Note: the PDK is modified. The flow below ran on IHP SG13G2 with a modified .lib file, in which the cells' delays, pin capacitances and power were randomly rescaled. The results are therefore not those of the original IHP SG13G2. The other PDK files (.lef, .gds, wire RC) are unchanged.

==> src/rtl/cnt_readout_if.sv <==
// Signal bundle between cnt_readout and its environment: measurement control,
// the count-enable window, the two error counts and the serial readout frame.
interface cnt_readout_if;
  logic        go;
  logic        abort;
  logic [15:0] win_len;
  logic        start;
  logic [31:0] error_origin_cnt;
  logic [31:0] error_ptr_cnt;
  logic        sdo;
  logic        sdo_valid;
  logic        sdo_first;
  logic        busy;
  logic        done;
  logic        sat;

  modport master (
    output go, abort, win_len, error_origin_cnt, error_ptr_cnt,
    input  start, sdo, sdo_valid, sdo_first, busy, done, sat
  );

  modport slave (
    input  go, abort, win_len, error_origin_cnt, error_ptr_cnt,
    output start, sdo, sdo_valid, sdo_first, busy, done, sat
  );
endinterface

==> src/rtl/cnt_readout.sv <==
// Opens a count window, waits for the counters to settle, captures both error
// counts and shifts them out MSB first. CNT_READOUT_PARITY_EN appends an even-parity bit.
module cnt_readout (
  input logic          clk,
  input logic          rst_n,
  cnt_readout_if.slave bus
);

`ifdef CNT_READOUT_PARITY_EN
  localparam int FRAME_BITS = 65;
`else
  localparam int FRAME_BITS = 64;
`endif
  localparam logic [6:0] LAST_BIT = 7'(FRAME_BITS - 1);

  typedef enum logic [2:0] {IDLE, RUN, SETTLE, CAPTURE, SHIFT, DONE} state_t;

  state_t                state;
  state_t                state_next;
  logic [15:0]           win_cnt;
  logic [1:0]            settle_cnt;
  logic [6:0]            bit_cnt;
  logic [FRAME_BITS-1:0] shreg;
  logic                  sat_q;
  logic [63:0]           frame_data;

  assign frame_data = {bus.error_origin_cnt, bus.error_ptr_cnt};

  always_ff @(posedge clk) begin
    if (!rst_n) state <= IDLE;
    else        state <= state_next;
  end

  // abort wins over everything, including a go seen in IDLE
  always_comb begin
    state_next = state;
    case (state)
      IDLE:    if (bus.go) state_next = (bus.win_len != 16'd0) ? RUN : SETTLE;
      RUN:     if (win_cnt == 16'd1) state_next = SETTLE;
      SETTLE:  if (settle_cnt == 2'd3) state_next = CAPTURE;
      CAPTURE: state_next = SHIFT;
      SHIFT:   if (bit_cnt == LAST_BIT) state_next = DONE;
      DONE:    state_next = IDLE;
      default: state_next = IDLE;
    endcase
    if (bus.abort) state_next = IDLE;
  end

  always_ff @(posedge clk) begin
    if (!rst_n) begin
      win_cnt    <= 16'd0;
      settle_cnt <= 2'd0;
      bit_cnt    <= 7'd0;
      shreg      <= '0;
      sat_q      <= 1'b0;
    end else if (bus.abort) begin
      win_cnt    <= 16'd0;
      settle_cnt <= 2'd0;
      bit_cnt    <= 7'd0;
    end else begin
      case (state)
        IDLE: begin
          settle_cnt <= 2'd0;
          bit_cnt    <= 7'd0;
          if (bus.go) win_cnt <= bus.win_len;
        end
        RUN:    win_cnt <= win_cnt - 16'd1;
        SETTLE: settle_cnt <= settle_cnt + 2'd1;
        CAPTURE: begin
`ifdef CNT_READOUT_PARITY_EN
          shreg <= {frame_data, ^frame_data};
`else
          shreg <= frame_data;
`endif
          sat_q   <= (&bus.error_origin_cnt) | (&bus.error_ptr_cnt);
          bit_cnt <= 7'd0;
        end
        SHIFT: begin
          shreg <= shreg << 1;
          if (bit_cnt != LAST_BIT) bit_cnt <= bit_cnt + 7'd1;
        end
        default: bit_cnt <= 7'd0;
      endcase
    end
  end

  assign bus.start     = (state == RUN);
  assign bus.busy      = (state != IDLE);
  assign bus.done      = (state == DONE);
  assign bus.sdo_valid = (state == SHIFT);
  assign bus.sdo_first = (state == SHIFT) && (bit_cnt == 7'd0);
  assign bus.sdo       = (state == SHIFT) && shreg[FRAME_BITS-1];
  assign bus.sat       = sat_q;

endmodule

==> src/flat_wrapper.sv <==
// flat-port wrapper written by rule: the top's interface ports become plain ports
module cnt_readout_flat 
  (clk, rst_n, bus_go, bus_abort, bus_win_len, bus_error_origin_cnt, bus_error_ptr_cnt, bus_start, bus_sdo, bus_sdo_valid, bus_sdo_first, bus_busy, bus_done, bus_sat);
  cnt_readout_if bus_i ();
  input logic clk;
  input logic rst_n;
  input wire logic [$bits(bus_i.go)-1:0] bus_go;
  input wire logic [$bits(bus_i.abort)-1:0] bus_abort;
  input wire logic [$bits(bus_i.win_len)-1:0] bus_win_len;
  input wire logic [$bits(bus_i.error_origin_cnt)-1:0] bus_error_origin_cnt;
  input wire logic [$bits(bus_i.error_ptr_cnt)-1:0] bus_error_ptr_cnt;
  output wire logic [$bits(bus_i.start)-1:0] bus_start;
  output wire logic [$bits(bus_i.sdo)-1:0] bus_sdo;
  output wire logic [$bits(bus_i.sdo_valid)-1:0] bus_sdo_valid;
  output wire logic [$bits(bus_i.sdo_first)-1:0] bus_sdo_first;
  output wire logic [$bits(bus_i.busy)-1:0] bus_busy;
  output wire logic [$bits(bus_i.done)-1:0] bus_done;
  output wire logic [$bits(bus_i.sat)-1:0] bus_sat;
  assign bus_i.go = bus_go;
  assign bus_i.abort = bus_abort;
  assign bus_i.win_len = bus_win_len;
  assign bus_i.error_origin_cnt = bus_error_origin_cnt;
  assign bus_i.error_ptr_cnt = bus_error_ptr_cnt;
  assign bus_start = bus_i.start;
  assign bus_sdo = bus_i.sdo;
  assign bus_sdo_valid = bus_i.sdo_valid;
  assign bus_sdo_first = bus_i.sdo_first;
  assign bus_busy = bus_i.busy;
  assign bus_done = bus_i.done;
  assign bus_sat = bus_i.sat;
  cnt_readout u_core (.clk(clk), .rst_n(rst_n), .bus(bus_i));
endmodule
==> config.mk <==
export PLATFORM = ihp-sg13g2
export DESIGN_NAME = cnt_readout_flat
export DESIGN_NICKNAME = d
export VERILOG_FILES = /design/src/rtl/cnt_readout_if.sv /design/src/rtl/cnt_readout.sv /design/src/flat_wrapper.sv
export SDC_FILE = /design/constraint.sdc
export NUM_CORES = 1
export LEC_CHECK = 0
export ABC_CLOCK_PERIOD_IN_PS = 1300
export BUFFER_PORTS_ARGS = -buffer_cell sg13g2_buf_2
export CAP_MARGIN = 40
export CORE_ASPECT_RATIO = 1.5
export CORE_MARGIN = 25
export CORE_UTILIZATION = 40
export DETAILED_ROUTE_END_ITERATION = 16
export LIB_FILES = /design/modified/sg13g2_stdcell_typ_1p20V_25C.lib
export PLACE_DENSITY = 0.66
export SYNTH_ARGS = -nofsm -noshare
export SYNTH_HDL_FRONTEND = slang
export SYNTH_SLANG_ARGS = --single-unit
==> constraint.sdc <==
create_clock -name clk -period 1.3 [get_ports clk]
set_input_delay 0 -clock clk [delete_from_list [all_inputs] [get_ports clk]]
set_output_delay 0 -clock clk [all_outputs]
set_load 0.1 [all_outputs]
==> ihp-sg13g2_excerpts/config.mk <==
# Some lines of ihp-sg13g2/config.mk
# The design's config.mk overrides what is set with ?=.
export DONT_USE_CELLS += \
sg13g2_lgcp_1 \
sg13g2_sighold \
sg13g2_slgcp_1 \
sg13g2_dfrbp_2
export IO_PLACER_V ?= Metal2
export IO_PLACER_H ?= Metal3
export MIN_ROUTING_LAYER    ?= Metal2
export MAX_ROUTING_LAYER    ?= Metal5
==> ihp-sg13g2_excerpts/tech.lef <==
# Some lines of ihp-sg13g2/lef/sg13g2_tech.lef
LAYER Metal1
  TYPE ROUTING ;
  DIRECTION HORIZONTAL ;
  PITCH 0.42 ;
  WIDTH 0.16 ;
END Metal1
LAYER Metal2
  TYPE ROUTING ;
  DIRECTION VERTICAL ;
  PITCH 0.48 ;
  WIDTH 0.20 ;
END Metal2
LAYER Metal3
  TYPE ROUTING ;
  DIRECTION HORIZONTAL ;
  PITCH 0.42 ;
  WIDTH 0.20 ;
END Metal3
LAYER Metal4
  TYPE ROUTING ;
  DIRECTION VERTICAL ;
  PITCH 0.48 ;
  WIDTH 0.20 ;
END Metal4
LAYER Metal5
  TYPE ROUTING ;
  DIRECTION HORIZONTAL ;
  PITCH 0.42 ;
  WIDTH 0.20 ;
END Metal5
# Some lines of ihp-sg13g2/lef/sg13g2_stdcell.lef
SITE CoreSite
  CLASS CORE ;
  SIZE 0.48 BY 3.78 ;
END CoreSite
==> ihp-sg13g2_excerpts/setRC.tcl <==
# Some lines of ihp-sg13g2/setRC.tcl
# kohm/um and pF/um, for estimates until the routed wires are extracted.
set_layer_rc -layer Metal2 -resistance 2.53519E-03 -capacitance 1.69121E-04
set_layer_rc -layer Metal3 -resistance 1.54329E-03 -capacitance 1.82832E-04
set_layer_rc -layer Metal4 -resistance 6.31424E-04 -capacitance 1.66454E-04
set_layer_rc -layer Metal5 -resistance 6.84051E-04 -capacitance 8.57431E-05
set_wire_rc -signal -resistance 2.07259E-03 -capacitance 1.73072E-04
set_wire_rc -clock -resistance 2.48603E-03 -capacitance 1.44812E-04
==> ihp-sg13g2_excerpts/modified/cells.lib <==
/* modified .lib (not the original values) */
/* An excerpt, not the whole library; the values are the modified ones that the flow read. Cells:
   for some kinds of gate, the type with the most instances after synthesis of the first run. It
   also covers part of the worst setup path after layout of the first run. Some of that path's arcs
   have their delay table, with only the index points near the path's slews and loads. Further
   tables are examples, with their first few index points only. Everything else is left out. */
/* /design/modified/sg13g2_stdcell_typ_1p20V_25C.lib (modified) */
library (sg13g2_stdcell_typ_1p20V_25C) {
  delay_model : table_lookup;
  capacitive_load_unit (1,pf);
  leakage_power_unit : "1pW";
  time_unit : "1ns";
  voltage_unit : "1V";
  nom_voltage : 1.2;
  power_lut_template (POWER_7x7ds1) {
    variable_1 : input_transition_time;
    variable_2 : total_output_net_capacitance;
  }
  lu_table_template (TIMING_DELAY_7x7ds1) {
    variable_1 : input_net_transition;
    variable_2 : total_output_net_capacitance;
  }
  power_lut_template (passive_POWER_7x1ds1) {
    variable_1 : input_transition_time;
  }
  cell (sg13g2_a21oi_1) {
    area : 9.072;
    cell_leakage_power : 225.52;
    pin (Y) {
      direction : "output";
      function : "!((A1*A2)+B1)";
      timing () {
        related_pin : "A1";
        timing_sense : negative_unate;
        timing_type : combinational;
        cell_rise (TIMING_DELAY_7x7ds1) {
          index_1 ("0.0186, 0.0966");
          index_2 ("0.001, 0.0234, 0.039");
          values ( \
            "0.0455029, 0.173342, 0.260674", \
            "0.0704684, 0.204827, 0.29257" \
          );
        }
      }
    }
    pin (A1) {
      direction : "input";
      capacitance : 0.00352629;
      rise_capacitance : 0.00349353;
      fall_capacitance : 0.00355905;
    }
    pin (A2) {
      direction : "input";
      capacitance : 0.0035679;
      rise_capacitance : 0.00362211;
      fall_capacitance : 0.0035137;
    }
    pin (B1) {
      direction : "input";
      capacitance : 0.0033676;
      rise_capacitance : 0.0034501;
      fall_capacitance : 0.00328511;
    }
  }
  cell (sg13g2_and2_1) {
    area : 9.072;
    cell_leakage_power : 126.601;
    pin (X) {
      direction : "output";
      function : "(A*B)";
      timing () {
        related_pin : "A";
        timing_sense : positive_unate;
        timing_type : combinational;
        cell_rise (TIMING_DELAY_7x7ds1) {
          index_1 ("0.0186, 0.0966, 0.174");
          index_2 ("0.001, 0.0234, 0.039");
          values ( \
            "0.053038, 0.108066, 0.143028", \
            "0.0787898, 0.134596, 0.169498", \
            "0.0956888, 0.152156, 0.187238" \
          );
        }
      }
      internal_power () {
        related_pin : "B";
        rise_power (POWER_7x7ds1) {
          index_1 ("0.0186, 0.0966, 0.174");
          index_2 ("0.001, 0.0234, 0.039");
          values ( \
            "0.0101712, 0.0106951, 0.0106982", \
            "0.00985034, 0.0103193, 0.0104447", \
            "0.00979188, 0.0101828, 0.010228" \
          );
        }
      }
    }
    pin (A) {
      direction : "input";
      capacitance : 0.00294937;
      rise_capacitance : 0.00295147;
      fall_capacitance : 0.00294726;
    }
    pin (B) {
      direction : "input";
      capacitance : 0.0029419;
      rise_capacitance : 0.00300382;
      fall_capacitance : 0.00287998;
    }
  }
  cell (sg13g2_buf_1) {
    area : 7.2576;
    cell_leakage_power : 129.071;
    pin (X) {
      direction : "output";
      function : "A";
    }
    pin (A) {
      direction : "input";
      capacitance : 0.00215022;
      rise_capacitance : 0.00217809;
      fall_capacitance : 0.00212235;
    }
  }
  cell (sg13g2_buf_2) {
    area : 9.072;
    pin (X) {
      direction : "output";
      function : "A";
      timing () {
        related_pin : "A";
        timing_sense : positive_unate;
        timing_type : combinational;
        cell_rise (TIMING_DELAY_7x7ds1) {
          index_1 ("0.0186, 0.0966");
          index_2 ("0.078, 0.1296, 0.216");
          values ( \
            "0.122376, 0.174181, 0.260867", \
            "0.150077, 0.201846, 0.288364" \
          );
        }
      }
    }
    pin (A) {
      direction : "input";
      capacitance : 0.0024883;
      rise_capacitance : 0.00252985;
      fall_capacitance : 0.00244674;
    }
  }
  cell (sg13g2_dfrbpq_1) {
    area : 48.9888;
    cell_leakage_power : 638.145;
    pin (Q) {
      direction : "output";
      function : "IQ";
      timing () {
        related_pin : "CLK";
        timing_sense : non_unate;
        timing_type : rising_edge;
        cell_rise (TIMING_DELAY_7x7ds1) {
          index_1 ("0.0186, 0.0966, 0.174");
          index_2 ("0.001, 0.0234");
          values ( \
            "0.0922241, 0.130718", \
            "0.114391, 0.153224", \
            "0.129536, 0.168297" \
          );
        }
      }
    }
    pin (CLK) {
      direction : "input";
      capacitance : 0.00218805;
      rise_capacitance : 0.00234579;
      fall_capacitance : 0.00200402;
      internal_power () {
        rise_power (passive_POWER_7x1ds1) {
          index_1 ("0.0186, 0.0966, 0.174");
          values ( \
            "0.0138085, 0.0133256, 0.0133586" \
          );
        }
      }
    }
    pin (D) {
      direction : "input";
      capacitance : 0.0011215;
      rise_capacitance : 0.00111353;
      fall_capacitance : 0.00112948;
    }
    pin (RESET_B) {
      direction : "input";
      capacitance : 0.00401846;
      rise_capacitance : 0.00402631;
      fall_capacitance : 0.00401192;
    }
    ff (IQ,IQN) {
      clear : "RESET_B'";
      clocked_on : "CLK";
      next_state : "D";
    }
  }
  cell (sg13g2_inv_1) {
    area : 5.4432;
    cell_leakage_power : 73.0837;
    pin (Y) {
      direction : "output";
      function : "!(A)";
      timing () {
        related_pin : "A";
        timing_sense : negative_unate;
        timing_type : combinational;
        cell_rise (TIMING_DELAY_7x7ds1) {
          index_1 ("0.0966, 0.174, 0.3294");
          index_2 ("0.001, 0.0234");
          values ( \
            "0.025095, 0.0802488", \
            "0.0311594, 0.101449", \
            "0.0387135, 0.134245" \
          );
        }
      }
    }
    pin (A) {
      direction : "input";
      capacitance : 0.0026954;
      rise_capacitance : 0.00274405;
      fall_capacitance : 0.00264677;
    }
  }
  cell (sg13g2_mux2_1) {
    area : 18.144;
    cell_leakage_power : 234.022;
    pin (X) {
      direction : "output";
      function : "(!S*A0)+(S*A1)";
      timing () {
        related_pin : "A0";
        timing_sense : positive_unate;
        timing_type : combinational;
        cell_rise (TIMING_DELAY_7x7ds1) {
          index_1 ("0.0186, 0.0966, 0.174");
          index_2 ("0.001, 0.0234");
          values ( \
            "0.0590995, 0.111927", \
            "0.0856657, 0.138743", \
            "0.103744, 0.157489" \
          );
        }
      }
      internal_power () {
        related_pin : "S";
        rise_power (POWER_7x7ds1) {
          index_1 ("0.0186, 0.0966, 0.174");
          index_2 ("0.001, 0.0234");
          values ( \
            "0.0184258, 0.0191985", \
            "0.0182404, 0.0189739", \
            "0.0181771, 0.0187668" \
          );
        }
      }
    }
    pin (A0) {
      direction : "input";
      capacitance : 0.00230786;
      rise_capacitance : 0.0023431;
      fall_capacitance : 0.00227261;
    }
    pin (A1) {
      direction : "input";
      capacitance : 0.00239423;
      rise_capacitance : 0.00242933;
      fall_capacitance : 0.00235913;
    }
    pin (S) {
      direction : "input";
      capacitance : 0.00419176;
      rise_capacitance : 0.00423017;
      fall_capacitance : 0.00415334;
    }
  }
  cell (sg13g2_nand2_1) {
    area : 7.2576;
    pin (Y) {
      direction : "output";
      function : "!(A*B)";
      timing () {
        related_pin : "B";
        timing_sense : negative_unate;
        timing_type : combinational;
        cell_fall (TIMING_DELAY_7x7ds1) {
          index_1 ("0.0186, 0.0966, 0.174");
          index_2 ("0.001, 0.0234");
          values ( \
            "0.0266463, 0.097413", \
            "0.0453677, 0.125446", \
            "0.0562181, 0.149233" \
          );
        }
      }
    }
    pin (A) {
      direction : "input";
      capacitance : 0.00259734;
      rise_capacitance : 0.00263488;
      fall_capacitance : 0.0025598;
    }
    pin (B) {
      direction : "input";
      capacitance : 0.00268031;
      rise_capacitance : 0.00278643;
      fall_capacitance : 0.00257418;
    }
  }
  cell (sg13g2_nand4_1) {
    area : 10.8864;
    cell_leakage_power : 147.431;
    pin (Y) {
      direction : "output";
      function : "!(A*B*C*D)";
    }
    pin (A) {
      direction : "input";
      capacitance : 0.00258393;
      rise_capacitance : 0.00261222;
      fall_capacitance : 0.00255562;
    }
    pin (B) {
      direction : "input";
      capacitance : 0.00270931;
      rise_capacitance : 0.00279628;
      fall_capacitance : 0.00262232;
    }
    pin (C) {
      direction : "input";
      capacitance : 0.00272616;
      rise_capacitance : 0.00282458;
      fall_capacitance : 0.00262775;
    }
    pin (D) {
      direction : "input";
      capacitance : 0.00269941;
      rise_capacitance : 0.00280914;
      fall_capacitance : 0.00258968;
    }
  }
  cell (sg13g2_nor2_1) {
    area : 7.2576;
    cell_leakage_power : 88.7281;
    pin (Y) {
      direction : "output";
      function : "!(A+B)";
    }
    pin (A) {
      direction : "input";
      capacitance : 0.00310149;
      rise_capacitance : 0.00307242;
      fall_capacitance : 0.00313056;
    }
    pin (B) {
      direction : "input";
      capacitance : 0.00297744;
      rise_capacitance : 0.00305263;
      fall_capacitance : 0.00290225;
    }
  }
  cell (sg13g2_nor2b_1) {
    area : 9.072;
    pin (Y) {
      direction : "output";
      function : "!(A+!B_N)";
      timing () {
        related_pin : "B_N";
        timing_sense : positive_unate;
        timing_type : combinational;
        cell_rise (TIMING_DELAY_7x7ds1) {
          index_1 ("0.0186, 0.0966");
          index_2 ("0.001, 0.0234, 0.039");
          values ( \
            "0.0474478, 0.134111, 0.193376", \
            "0.0695831, 0.15641, 0.215857" \
          );
        }
      }
    }
    pin (A) {
      direction : "input";
      capacitance : 0.00298195;
      rise_capacitance : 0.00305733;
      fall_capacitance : 0.00290657;
    }
    pin (B_N) {
      direction : "input";
      capacitance : 0.00231125;
      rise_capacitance : 0.00234205;
      fall_capacitance : 0.00228045;
    }
  }
  cell (sg13g2_nor4_2) {
    area : 21.7728;
    pin (Y) {
      direction : "output";
      function : "!(A+B+C+D)";
      timing () {
        related_pin : "D";
        timing_sense : negative_unate;
        timing_type : combinational;
        cell_rise (TIMING_DELAY_7x7ds1) {
          index_1 ("0.0186, 0.0966");
          index_2 ("0.001, 0.0468, 0.078");
          values ( \
            "0.0410955, 0.224343, 0.346253", \
            "0.0571146, 0.24125, 0.363631" \
          );
        }
      }
    }
    pin (A) {
      direction : "input";
      capacitance : 0.00587406;
      rise_capacitance : 0.0058062;
      fall_capacitance : 0.00594191;
    }
    pin (B) {
      direction : "input";
      capacitance : 0.0058315;
      rise_capacitance : 0.00581381;
      fall_capacitance : 0.00584919;
    }
    pin (C) {
      direction : "input";
      capacitance : 0.0057855;
      rise_capacitance : 0.00581415;
      fall_capacitance : 0.00575685;
    }
    pin (D) {
      direction : "input";
      capacitance : 0.00564465;
      rise_capacitance : 0.00583305;
      fall_capacitance : 0.00545625;
    }
  }
  cell (sg13g2_o21ai_1) {
    area : 9.072;
    cell_leakage_power : 124.107;
    pin (Y) {
      direction : "output";
      function : "!((A1+A2)*B1)";
      timing () {
        related_pin : "A1";
        timing_sense : negative_unate;
        timing_type : combinational;
        cell_rise (TIMING_DELAY_7x7ds1) {
          index_1 ("0.0186, 0.0966, 0.174");
          index_2 ("0.001, 0.0234, 0.039");
          values ( \
            "0.0594889, 0.199028, 0.294576", \
            "0.08486, 0.227868, 0.323668", \
            "0.101357, 0.252551, 0.348701" \
          );
        }
      }
    }
    pin (A1) {
      direction : "input";
      capacitance : 0.00384357;
      rise_capacitance : 0.00394917;
      fall_capacitance : 0.00373797;
    }
    pin (A2) {
      direction : "input";
      capacitance : 0.00380828;
      rise_capacitance : 0.0040214;
      fall_capacitance : 0.00359517;
    }
    pin (B1) {
      direction : "input";
      capacitance : 0.00365898;
      rise_capacitance : 0.00376157;
      fall_capacitance : 0.00355639;
    }
  }
  cell (sg13g2_or2_1) {
    area : 9.072;
    cell_leakage_power : 156.257;
    pin (X) {
      direction : "output";
      function : "(A+B)";
      timing () {
        related_pin : "A";
        timing_sense : positive_unate;
        timing_type : combinational;
        cell_rise (TIMING_DELAY_7x7ds1) {
          index_1 ("0.0186, 0.0966");
          index_2 ("0.001, 0.0234, 0.039");
          values ( \
            "0.049039, 0.106437, 0.144223", \
            "0.0813714, 0.139224, 0.177057" \
          );
        }
      }
    }
    pin (A) {
      direction : "input";
      capacitance : 0.00246875;
      rise_capacitance : 0.0024593;
      fall_capacitance : 0.00247819;
    }
    pin (B) {
      direction : "input";
      capacitance : 0.00229712;
      rise_capacitance : 0.00234896;
      fall_capacitance : 0.00224527;
    }
  }
  cell (sg13g2_tiehi) {
    area : 7.2576;
    cell_leakage_power : 77.2279;
    pin (L_HI) {
      direction : "output";
      function : "1";
    }
  }
  cell (sg13g2_xnor2_1) {
    area : 14.5152;
    cell_leakage_power : 319.418;
    pin (Y) {
      direction : "output";
      function : "!(A^B)";
      timing () {
        related_pin : "A";
        timing_sense : non_unate;
        timing_type : combinational;
        cell_rise (TIMING_DELAY_7x7ds1) {
          index_1 ("0.0186, 0.0966, 0.174");
          index_2 ("0.001, 0.0234");
          values ( \
            "0.0375333, 0.128626", \
            "0.0565371, 0.150822", \
            "0.0683426, 0.169993" \
          );
        }
      }
    }
    pin (A) {
      direction : "input";
      capacitance : 0.00556557;
      rise_capacitance : 0.00559843;
      fall_capacitance : 0.00553271;
    }
    pin (B) {
      direction : "input";
      capacitance : 0.00503743;
      rise_capacitance : 0.00505851;
      fall_capacitance : 0.00501634;
    }
  }
}
Results with the modified .lib:
## Cells and area after synthesis of the first run, for the excerpt's cell types

Cells by type:

| cell | number | total area (sq um) |
|---|---|---|
| mux2_1 | 131 | 2376.9 |
| dfrbpq_1 | 93 | 4556.0 |
| and2_1 | 71 | 644.1 |
| a21oi_1 | 26 | 235.9 |
| buf_1 | 23 | 166.9 |
| o21ai_1 | 22 | 199.6 |
| nor2_1 | 22 | 159.7 |
| nand4_1 | 19 | 206.8 |
| inv_1 | 14 | 76.2 |
| buf_2 | 12 | 108.9 |
| nand2_1 | 12 | 87.1 |
| nor2b_1 | 4 | 36.3 |
| or2_1 | 4 | 36.3 |
| nor4_2 | 1 | 21.8 |
| xnor2_1 | 1 | 14.5 |
| tiehi | 1 | 7.3 |
| types not in the excerpt (17) | 86 | 997.5 |
| all cells | 542 | 9931.6 |

## Cell delays on the worst setup path of the routed design of the first run

Extracted parasitics: loads include the wires, and delays are computed at the effective capacitance, not at the whole load.

| start of the path | value |
|---|---|
| path kind | reg-to-output |
| clock arrival at the launching flip-flop | 0.1941 ns |

Arcs:

| cell | arc | edge in and out | wire delay to the input (ns) | input slew (ns) | fanout | output load (pF) | arc delay (ns) | output arrival (ns) |
|---|---|---|---|---|---|---|---|---|
| dfrbpq_1 | CLK to Q | rise to rise | 0.0000 | 0.0182 | 5 | 0.0164 | 0.1185 | 0.3126 |
| nor2b_1 | B_N to Y | rise to rise | 0.0001 | 0.0440 | 2 | 0.0080 | 0.0817 | 0.3944 |
| nand2_1 | B to Y | rise to fall | 0.0001 | 0.0546 | 5 | 0.0205 | 0.1004 | 0.4949 |
| inv_1 | A to Y | fall to rise | 0.0001 | 0.0982 | 4 | 0.0198 | 0.0716 | 0.5666 |
| buf_1 | A to X | rise to rise | 0.0004 | 0.0638 | 8 | 0.0396 | 0.1294 | 0.6963 |
| nand2_1 | A to Y | rise to fall | 0.0008 | 0.1199 | 1 | 0.0084 | 0.0729 | 0.7700 |
| nor4_2 | D to Y | fall to rise | 0.0001 | 0.0556 | 1 | 0.0031 | 0.0570 | 0.8271 |
| buf_2 | A to X | rise to rise | 0.0000 | 0.0601 | 1 | 0.1041 | 0.1618 | 0.9889 |

| end of the path | value |
|---|---|
| arrival | 0.9912 ns |
| required time | 1.3000 ns |
| setup slack | 0.3088 ns |

Results with the modified .lib:
==> reports/results.txt, run 1 <==
The run finished, with violations left. The final reports fail on fanout limit. The critical path contains buffers and inverters numbering 3 combined. The H-tree was split into 4 levels. The tools report the placeable core region as 24200 um^2.

The number of instances on the worst hold path was 3; the detailed-routed wire length on Metal4 was 460 um. For this block, wires on Metal2 add up to 11300 um. In this run the count of I/O pins placed on the die edge is 91.

Final hold analysis gives a worst-case slack of 0.0249 ns. The antenna violation net count after detailed routing was 0. In this run the critical register-to-register path is captured at u_core.shreg[11]. The total of max-cap violations was 0; the final worst-path cycle share was 0.762. The max-fanout violation count came out at 1.

The tools report the sequential share of the synthesized area as 0.459. After detailed placement, the total cell area comes to 11400 um^2. The first global-routing pass estimated 30700 um of wire. The area of the die is 43400 um^2, and the number of antenna violations at the first check in global routing is 0. The fraction of final layout cells sized beyond drive strength 1 is 0.153. STA classifies the critical path endpoint as an output port. The cell occurring most often along the worst timing path is nand2_1. The tools report the worst max-slew margin expressed relative to the limit as 0.886. The worst hold path belongs to the class in2reg.

The worst register-to-register path begins at u_core.state[0]. Worst-case hold path end point: u_core.win_cnt[8]. The logs give 4880 um^2 for the area taken by multi-input logic gates and 0.00427 ns for the setup clock skew after layout. Synthesis instantiated 33 different standard cells from the library. The tools report the tap cell count as 0. The first-pass detailed-route iteration total came out at 4. For this run, the post-layout net count is 842. The tools report the worst supply voltage drop on vdd as 5200 uV.

Averaged over all synthesized cells, the footprint is 18.3 um^2. In the routed design, unresolved DRC markers number 0. The final critical-path required period was 0.991 ns.

The number of instances in the synthesized netlist was 542. The CTS root buffer was buf_8. The run gives 0.20 ns as the clock latency on the worst-skew pair. For the worst setup path, the data required time is 1.30 ns.

For the all-layer global routing usage, the log shows 0.0629. The critical path goes through nor2b_1 > nand2_1 > inv_1 > buf_1 > nand2_1 > nor4_2 > buf_2. For the pin with the worst max-slew slack, the measured transition is 0.286 ns. The worst setup path is launched from a register. The number of non-filler instances in the completed layout was 759. TritonCTS built the clock tree. The clock-pin slew on the worst setup and hold paths is 0.02 ns. In the routed layout, each cell is associated on average with a via count of 5.78. Counting cells, the worst reg-to-reg path comes to 8. The die outline height is 243 um, and the largest buffer count on any clock path is 2. Input and output buffers added on the ports amount to 90. Setup repair after global routing left no endpoint under its margin. The quantity of gates resized following cts was 0; the largest net degree at the start of global routing was 17.

Setup violations remaining at the end of the flow were counted as 0. The first routing iteration left 289 violations. Detailed placement finished with a half-perimeter wire length of 16100 um.

The worst register-to-register path has a setup slack of 0.31 ns. For the number of global-route vias before repair, the log shows 4490. The tools report the total global routing overflow as 0. The worst setup path is of the reg2out kind. The critical path's top delay family was buffers and inverters. The count of standard-cell rows was 50; the die width was 179 um.

The count of final max-slew check failures was 0; the initial core utilization was 0.410. The tools report the achievable frequency as 1010 MHz. The weighted congestion at the end of routability-driven global placement was 0.550; the post-detailed-route wirelength per cell was 25.8 um.

The largest individual stage delay along the critical path comes from the cell buf_2. Once placement completed, the tool counted placed cells totaling 730. The count of warnings emitted by yosys was 1; the sum of routed wire length over all layers was 19600 um. For this block, the via count after detailed routing is 4389.

The area growth from synthesis to layout is 23.7%. The number of filler cells placed in the layout came out at 1362. The tools report the hold violation count in the final report as 0.

Buffers inserted during clock tree synthesis total 17. Total standard cell area after synthesis: 9930 um^2. On the worst path, the slowest cell contributes a delay of 0.16 ns. After routing, the total negative slack on setup checks comes to 0 ns. The TritonCTS sink count was 93; the flip-flop and latch count after synthesis was 93.

Top fanout value on the critical path: 8. After routing the design area is 12300 um^2. In the final layout, flip-flops and latches occupy 4560 um^2.

The number of antenna diodes in the final layout is 0. The top cell types in the final layout, fill and taps aside, are mux2_1 (131), buf_2 (93), dfrbpq_1 (93), tiehi (93), and2_1 (71). Leaving out fill and tap cells, the most frequent cell in the layout is mux2_1.

The startpoint identified for the worst hold timing path is bus_win_len[8]. Wire segments on Metal3 add up to 7860 um in the final route. For the leakage power, the log shows 1060 nW.

The worst endpoint data arrival time was 0.99 ns; the power density of the placed cells was 676 nW/um^2.
what timing repair did:
| action | CTS | global route |
|---|---|---|
| hold endpoints to repair | 12 | 0 |
| hold buffers | 9 | 0 |
| setup buffers | 0 | 0 |
layer usage:
layer / part of all wire / up-vias / track usage
Metal2: 0.58 / 1936 / 0.171
Metal4: 0.023 / 0 / 0.00114
Metal1: - / 2351 / -
Metal3: 0.40 / 102 / 0.0886
Metal5: 0 / - / 0
worst min-delay path, cell delays in order:
cell and delay (ns):
buf_2 0.05, o21ai_1 0.08, a221oi_1 0.07
report_power, final:
part	switching (W)	internal, W
clock	0.000775	0.00203
sequential	0.0000171	0.00491
combinational	0.000268	0.000309
total	0.00106	0.00725
state kept, by name, indices dropped and copies added, names as in the netlist:
name,count
u_core.settle_cnt,2
u_core.state,3
u_core.bit_cnt,7
u_core.bus.sat,1
u_core.win_cnt,16
u_core.shreg,64
cell type report:
cell class / instances / share of cell area
Inverter: 15 / 0.00679
Sequential cell: 93 / 0.371
Timing Repair Buffer: 148 / 0.108
Tie cell: 93 / 0.0549
Clock buffer: 20 / 0.0628
Multi-Input combinational cell: 390 / 0.397
Yosys cell counts:
cell type  count  area, um^2
mux2_1       131        2380
dfrbpq_1      93        4560
and2_1        71         644
a21oi_1       26         236
buf_1         23         167
nor2_1        22         160
o21ai_1       22         200
nand4_1       19         207
nor4_1        15         163
inv_1         14        76.2
nand3_1       14         127
buf_2         12         109
nand2_1       12        87.1
a22oi_1       11         119
nor3_1        11        99.8
a221oi_1       7         102
buf_4          5        72.6
a21o_1         4        50.8
nand2b_1       4        36.3
nor2b_1        4        36.3
or2_1          4        36.3
buf_8          3        70.8
or4_1          3        43.5
a21oi_2        2        29.0
or3_1          2        25.4
and3_1         1        12.7
and4_1         1        14.5
inv_2          1        7.26
nand3b_1       1        12.7
nor2_2         1        10.9
nor4_2         1        21.8
tiehi          1        7.26
xnor2_1        1        14.5
how the worst max path moves through the flow:
stage                               start  slack, ns               end  depth (start not counted)
after floorplan           u_core.state[0]        0.1     bus_sdo_first                          9
after global placement    u_core.state[0]       0.34   u_core.shreg[8]                          8
after detailed placement  u_core.state[0]       0.30  u_core.shreg[11]                          8
after CTS                 u_core.state[2]       0.27     bus_sdo_first                          7
after global routing      u_core.state[2]       0.18     bus_sdo_first                          7
final                     u_core.state[2]       0.31     bus_sdo_first                          7
through the flow:
stage,util,total power (W),setup slack (ns)
CTS,0.507,0.00837,0.267
finish,0.507,0.00831,0.309
global route,0.507,0.00853,0.177
detailed placement,0.469,0.00550,0.304
global placement,0.469,0.00549,0.341
floorplan,-,0.00533,0.0965
kinds of logic after synthesis:
group                  after synthesis  share of synthesized area
multiplexers                       131                      0.239
AND/OR/NAND/NOR                    186                      0.175
XOR/XNOR                             1                    0.00146
flip-flops                          93                      0.459
buffers and inverters               58                     0.0506
other                                1                   0.000731
AO/OA/AOI/OAI                       72                     0.0741
Note: power is estimated with default switching activity, not from simulation.
==> inputs of run 2 (changes only) <==
--- a/config.mk
+++ b/config.mk
@@ -5,7 +5,7 @@
 export SDC_FILE = /design/constraint.sdc
 export NUM_CORES = 1
 export LEC_CHECK = 0
-export ABC_CLOCK_PERIOD_IN_PS = 1300
+export ABC_CLOCK_PERIOD_IN_PS = 900
 export BUFFER_PORTS_ARGS = -buffer_cell sg13g2_buf_2
 export CAP_MARGIN = 40
 export CORE_ASPECT_RATIO = 1.5
@@ -13,7 +13,7 @@
 export CORE_UTILIZATION = 40
 export DETAILED_ROUTE_END_ITERATION = 16
 export LIB_FILES = /design/modified/sg13g2_stdcell_typ_1p20V_25C.lib
-export PLACE_DENSITY = 0.66
+export PLACE_DENSITY = 0.68
 export SYNTH_ARGS = -nofsm -noshare
 export SYNTH_HDL_FRONTEND = slang
 export SYNTH_SLANG_ARGS = --single-unit
==> constraint.sdc (replaced) <==
create_clock -name clk -period 0.9 [get_ports clk]
set_input_delay 0 -clock clk [delete_from_list [all_inputs] [get_ports clk]]
set_output_delay 0 -clock clk [all_outputs]
set_load 0.1 [all_outputs]
Results with the modified .lib:
==> run 2 against run 1 <==
Effect of this change: the flow still finishes with violations (fanout limit); setup slack worse by 0.27 ns; worst hold slack gained 0.0093 ns; combinational power is 54% higher; via count grew 3.7%; final area grew 3.9%; total power rose by 45%; non-clock buffer count rose by 32; critical path depth up 1; clock skew fell by 0.0013 ns.
==> reports/results.txt, run 2 (synthesis gave the netlist of run 1 again) <==
The total power consumption of the routed design is 0.0121 W. Row generation in the floorplan step produced 50 rows. Power spread over the standard cell area amounts to 946 nW/um^2.

The path category of the worst min-delay check is in2reg. The flow ran to the end, but the final reports show violations. The tools report the max-fanout violation count as 1.

For this run, the detailed router's first-pass iteration total came to 4. The mean number of vias per cell works out to 5.75. For the placed standard-cell area, the log shows 11700 um^2.

The core region is 24200 um^2. At the pin with the least slew margin, the transition time is 0.243 ns. Total of max-cap violations: 0. The total of endpoints with negative setup slack in the final report was 0.

The layout has 1358 filler cells. The area of all placed cells without fillers was 12800 um^2. In this run the horizontal extent of the chip is 179 um. The tools report the hold violation count in the final report as 0. The worst slack after detailed placement was -0.0151 ns; the iteration-0 DRC count of the detailed router was 317. The tools report the initial core utilization as 0.410. The tools report the number of antenna violations at the first check in global routing as 0.

For this design the top-level I/O count stands at 91. After detailed routing, the average wire length per cell comes to 25.8 um. The count of cells in the finished layout, fillers not included, comes to 791.

The library cells used most frequently in the layout, excluding fill and tap cells, are mux2_1 (131), buf_2 (99), tiehi (93), dfrbpq_1 (91), and2_1 (71). The terminus of the critical flop-to-flop path is u_core.win_cnt[2]. The final worst-path cycle share works out to 0.952. Clock-pin slew was measured on the worst setup and hold paths at 0.02 ns. The flip-flop count of the largest register after layout came out at 64. The sequential cells in the finished layout cover a total of 4560 um^2.

The achievable frequency was 1170 MHz; the area taken by multi-input logic gates was 4890 um^2. For the worst flop-to-flop path, the logic depth is 8. Sum of routed wire length over all layers: 20400 um. The repair_antennas step left the layout with diodes totalling 0. Area of the die: 43400 um^2. Fraction of final layout cells sized beyond drive strength 1: 0.182. Measured along the y axis, the die boundary spans 243 um.

The all-layer global routing usage was 0.0649. In this run the worst setup path begins at u_core.state[2]. The tools report the hold slack as 0.0342 ns. The checks that failed: fanout limit. Number of nets in the layout: 874. The CTS root buffer is buf_8. The growth of design area from synthesis to finish works out to 28.6%. In this run the most critical hold path is launched from bus_win_len[8]. In this run the remaining antenna-violating nets after routing total 0. STA classifies the critical path endpoint as a register. TritonCTS built the clock tree. The setup clock skew after layout is 0.00293 ns, and the worst max-slew margin expressed relative to the limit is 0.903. Global routing finished with a remaining overflow of 0. For the worst endpoint data arrival time, the log shows 0.97 ns. Routability-driven placement finished with a final weighted congestion of 0.565.

The worst setup path is launched from a register. In this run the worst path has a maximum fanout of 8. The run gives 0.20 ns as the clock latency on the worst-skew pair. Counting every sink on the clock net gives 93.

The worst path needs 0.857 ns of the cycle, external delays included. In this run the tool buffered the top-level ports with 90 buffer cells. In the final layout, the registers with the most flip-flops are u_core.shreg (64), u_core.win_cnt (16), u_core.bit_cnt (7). Required time reported for the critical path endpoint: 1.01 ns. In this run the worst setup path terminates at u_core.win_cnt[2]. The wire-length estimate of the detail-placed layout is 16700 um. The tools report the count of final max-slew check failures as 0. The run gives 1030 nW as the leakage power. The detailed-route via count is 4551, and the deepest level of the CTS H-tree is 4.

Including well taps, the total number of placed cells is 751. The flow inserted 0 tap cells. Worst supply voltage drop on vdd: 18100 uV. Category of the critical setup timing path: reg2reg.

The register with the most flip-flops is u_core.shreg. In this run, CTS created clock tree buffers numbering 17. The startpoint identified for the worst register-to-register timing path is u_core.state[2]. The tools report the first-pass GRT wire length as 31500 um. For the number of global-route vias before repair, the log shows 4695. The logs give 0 for the number of remaining DRC errors and 0.04 ns for the setup slack of the worst register-to-register path.

The commonest non-fill, non-tap cell in the layout is mux2_1. In the post-route analysis, the smallest setup slack over all paths is 0.0432 ns. Entering global routing, the biggest net connects 17 pins. The largest buffer count on any clock path is 2.
==> run 2: worst max-delay path, stage by stage (launching register included) <==
cell,delay (ns)
dfrbpq_2,0.11
buf_1,0.05
nor2_1,0.10
nand2_1,0.07
buf_2,0.09
buf_2,0.10
buf_1,0.06
o21ai_1,0.09
a221oi_1,0.10
==> run 2: area by class of cell <==
cell class                 count  share of cell area
multi-input combinational    390               0.383
clock buffer                  20              0.0604
timing repair buffer         180               0.139
tie                           93              0.0529
inverter                      15             0.00781
sequential                    93               0.357
==> run 2: where the power goes <==
part	internal [W]	total [W]	switching, W
Sequential	0.00709	0.00711	0.0000188
Combinational	0.000485	0.000891	0.000406
Clock	0.00294	0.00408	0.00114
==> run 2: worst min path at each step <==
stage | end | slack [ns] | cells after the start
detailed placement | u_core.win_cnt[15] | 0.15 | 3
global route | u_core.win_cnt[8] | 0.01 | 3
CTS | u_core.win_cnt[8] | 0.008 | 3
finish | u_core.win_cnt[8] | 0.03 | 3
floorplan | u_core.win_cnt[15] | 0.08 | 2
global placement | u_core.win_cnt[0] | 0.15 | 3
==> run 2: layer usage <==
metal	routed length [um]	global-route usage	part of all wire	vias up
Metal1	-	-	-	2417
Metal2	11700	0.177	0.57	2011
Metal3	7970	0.0909	0.39	121
Metal4	716	0.000831	0.035	2
Metal5	8	0	0.00039	-
==> run 2: stage by stage <==
step	utilization	setup TNS [ns]
4_1_cts	0.520	0
5_1_grt	0.527	-0.00471
3_3_place_gp	0.482	0
6_report	0.527	0
3_5_place_dp	0.482	-0.0560
2_1_floorplan	-	0
==> run 2: repair_timing <==
action                                  4_1_cts  5_1_grt
gates resized for setup                       5       11
hold endpoints to repair                     10        0
setup buffers                                 1       10
gates cloned                                  0        0
endpoints found under the setup margin       11       56
hold buffers                                  9        0
pin swaps                                     1        5
==> inputs of run 3 (changes only) <==
--- a/config.mk
+++ b/config.mk
@@ -13,7 +13,7 @@
 export CORE_UTILIZATION = 40
 export DETAILED_ROUTE_END_ITERATION = 16
 export LIB_FILES = /design/modified/sg13g2_stdcell_typ_1p20V_25C.lib
-export PLACE_DENSITY = 0.68
+export PLACE_DENSITY = 0.71
 export SYNTH_ARGS = -nofsm -noshare
 export SYNTH_HDL_FRONTEND = slang
 export SYNTH_SLANG_ARGS = --single-unit
Results with the modified .lib:
==> run 3 against run 2 <==
Effect of this change: the flow still finishes with violations (fanout limit); flip-flop and latch count is the same; cell count decreased by 0.38%; clock power about the same; clock skew rose by 0.0036 ns; sequential power about the same; core utilization is 0.075 points lower; die area unchanged; clock-buffer cell count is the same; sequential share of layout area barely moved; combinational power is 2.5% higher; global-route usage is 0.094 points higher; total power about the same; largest cell class unchanged; largest power group unchanged.
==> reports/results.txt, run 3 (synthesis gave the netlist of run 1 again) <==
The depth of the most critical reg-to-reg path is 6. The clock-pin slew on the worst setup and hold paths works out to 0.02 ns. The sum of routed wire length over all layers is 20600 um, and the achievable frequency is 1160 MHz. For the TritonCTS sink count, the log shows 93.

The min-delay analysis places its worst path in the category in2reg. Counting the buffers created by CTS gives 17. At the later pin of the worst-skew pair, clock insertion delay measures 0.20 ns. The total I/O pin count was 91. The largest registers in the layout are u_core.shreg (64), u_core.win_cnt (16), u_core.bit_cnt (7). The tools report the iteration-0 DRC count of the detailed router as 245.

The accumulated negative setup slack was 0 ns. Kind of start point of the critical path: a register. The setup slack of the worst register-to-register path was 0.04 ns; the hold violation count in the final report was 0. Cell internal power was estimated by the tool at 0.0105 W. The register with the most flip-flops was u_core.shreg. The checks that failed: fanout limit. For the area of the die, the log shows 43400 um^2. The number of non-filler instances in the completed layout was 788; the switching share of power was 0.129. The number of buffers added on ports is 90. After the last flow step, the layout net total stands at 871. The final worst-path cycle share is 0.954, and the number of remaining DRC errors is 0. The tap cell count was 0; the detailed placement HPWL was 16700 um. The run gives 1 as the max-fanout violation count. The run finished, with violations left.

The largest buffer count on any clock path was 2; the final critical-path required period was 0.859 ns. Across the run, the number of max-cap violations was 0. Measured along the x axis, the die boundary spans 179 um. After detailed routing, the number of vias per cell comes to 5.74. The tools report the number of antenna violations at the first check in global routing as 0. The antenna violation net count after detailed routing came out at 0. Leaving out fill and tap cells, the most frequent cells in the layout are mux2_1 (131), buf_2 (99), tiehi (93), dfrbpq_1 (92), and2_1 (71). Among all stages on the critical path, the largest delay is contributed by or4_1. The cell occurring most often along the worst timing path is or4_1. The CTS root buffer was buf_8. The pre-antenna-repair detailed-routing pass consisted of 4 iterations. The startpoint identified for the worst register-to-register timing path is u_core.win_cnt[3]. The H-tree was split into 4 levels. The fraction of final layout cells sized beyond drive strength 1 is 0.185, and the worst max-slew margin expressed relative to the limit is 0.914.

Commonest non-fill, non-tap cell in the layout: mux2_1. Dividing the detail-routed wire length by the instance count gives 26.1 um. The number of filler cells placed in the layout is 1352. In this run the power spent charging and discharging nets is 0.00156 W.

Setup repair after global routing could not meet its margin everywhere. Total of endpoints with negative setup slack in the final report: 0. The worst hold path terminates at u_core.win_cnt[5]. In this run the worst path has a maximum fanout of 4. The all-layer global routing usage came out at 0.0659.

TritonCTS built the clock tree. The count of final max-slew check failures was 0. The die outline height was 243 um.

The startpoint identified for the worst hold timing path is bus_win_len[5]. Entering global routing, the biggest net connects 17 pins. The growth of design area from synthesis to finish is 28.4%, and the slew at the pin with the worst max-slew slack is 0.216 ns. The portion of total power attributed to the clock network came out at 0.337. The first global-routing pass estimated 32300 um of wire. 0 antenna diodes ended up in the layout. For this design the ratio of total power to cell area is 948 nW/um^2.

In this run the core area contains 50 standard-cell rows. The delay of the slowest cell on the worst path was 0.20 ns. STA classifies the critical path endpoint as a register.

The floorplan step defined a core boundary enclosing 24200 um^2. After detailed placement, the design holds a cell count of 752. The congestion estimate from routability-driven global placement came to 0.548. The flip-flop count of the largest register after layout works out to 64.

The tools report the total global routing overflow as 0. For the detailed-route via count, the log shows 4523. The run gives 0.588 as the part of the total power dissipated in sequential elements. Between clock sinks in the finished design, the worst skew comes to 0.00652 ns. The number of instances on the worst hold path was 3; the required time reported for the critical path endpoint was 1.02 ns. The worst register-to-register path ends at u_core.win_cnt[13]. Traced cell by cell, the critical path runs through or4_1 > buf_1 > or4_1 > a21oi_1 > nor2_1 > nor4_1. For this design the static power due to leakage is 1030 nW. VDD sags by at most 8810 uV.

The fraction of power consumed by combinational cells is 0.075, and the worst endpoint data arrival time is 0.98 ns. The category of the critical setup timing path is reg2reg. For the number of global-route vias before repair, the log shows 4805. The initial core utilization is 0.410.
## run 3: per-layer routing
metal   GRT usage  routed length (um)  vias to the layer above
Metal4          0                 473                        0
Metal2      0.180               12000                     2025
Metal5          0                   0                        -
Metal3     0.0925                8120                       88
Metal1          -                   -                     2410
## run 3: per-stage QoR
| step | worst slack [ns] | power [W] | cell area [um^2] | hold WS (ns) | utilization |
|---|---|---|---|---|---|
| floorplan | 0.0000184 | 0.00770 | 10700 | 0.0839 | - |
| global placement | 0.0528 | 0.00797 | 11700 | 0.137 | 0.483 |
| detailed placement | 0.0223 | 0.00799 | 11700 | 0.147 | 0.483 |
| CTS | 0.0114 | 0.0121 | 12600 | 0.0124 | 0.521 |
| global route | -0.00602 | 0.0124 | 12800 | 0.0295 | 0.526 |
| finish | 0.0415 | 0.0121 | 12800 | 0.0234 | 0.526 |
## run 3: repair_timing
| action | 4_1_cts | 5_1_grt |
|---|---|---|
| hold buffers | 9 | 0 |
| setup endpoints to repair | 2 | 66 |
| setup buffers | 0 | 7 |
| pin swaps | 1 | 6 |
| resized for setup | 3 | 14 |
| endpoints found under the hold margin | 12 | 0 |
| gates cloned | 0 | 0 |
## run 3: cell type report
cell class                 instances  area (um^2)  share of cell area
multi-input combinational        390         4920               0.386
sequential                        93         4560               0.357
clock buffer                      20          771              0.0605
timing repair buffer             177         1740               0.136
inverter                          15         92.5             0.00726
tie                               93          675              0.0529
## run 3: how the worst max path moves through the flow
stage                            from  slack, ns                 end  depth (start not counted)
floorplan             u_core.state[0]    0.00002       bus_sdo_first                          9
global placement    u_core.win_cnt[0]       0.05  u_core.win_cnt[13]                          6
detailed placement    u_core.state[1]       0.02    u_core.shreg[10]                          7
finish              u_core.win_cnt[3]       0.04  u_core.win_cnt[13]                          6
global route        u_core.win_cnt[3]     -0.006   u_core.win_cnt[5]                          6
CTS                   u_core.state[1]       0.01    u_core.shreg[26]                          7
## run 3: worst max-delay path, delay by kind of cell, from the launching register on
| kind | cells | cell delay [ns] |
|---|---|---|
| DFF | 1 | 0.12 |
| buffers and inverters | 1 | 0.08 |
| and+or+nand+nor | 4 | 0.50 |
| AOI/OAI and AO/OA | 1 | 0.09 |
## run 3: power by group through the flow
stage	clock [W]	combinational, W	sequential [W]
after floorplan	0	0.000555	0.00714
after global placement	0	0.000830	0.00714
after detailed placement	0	0.000844	0.00714
after CTS	0.00415	0.000875	0.00710
after global routing	0.00431	0.000988	0.00710
final	0.00407	0.000913	0.00710
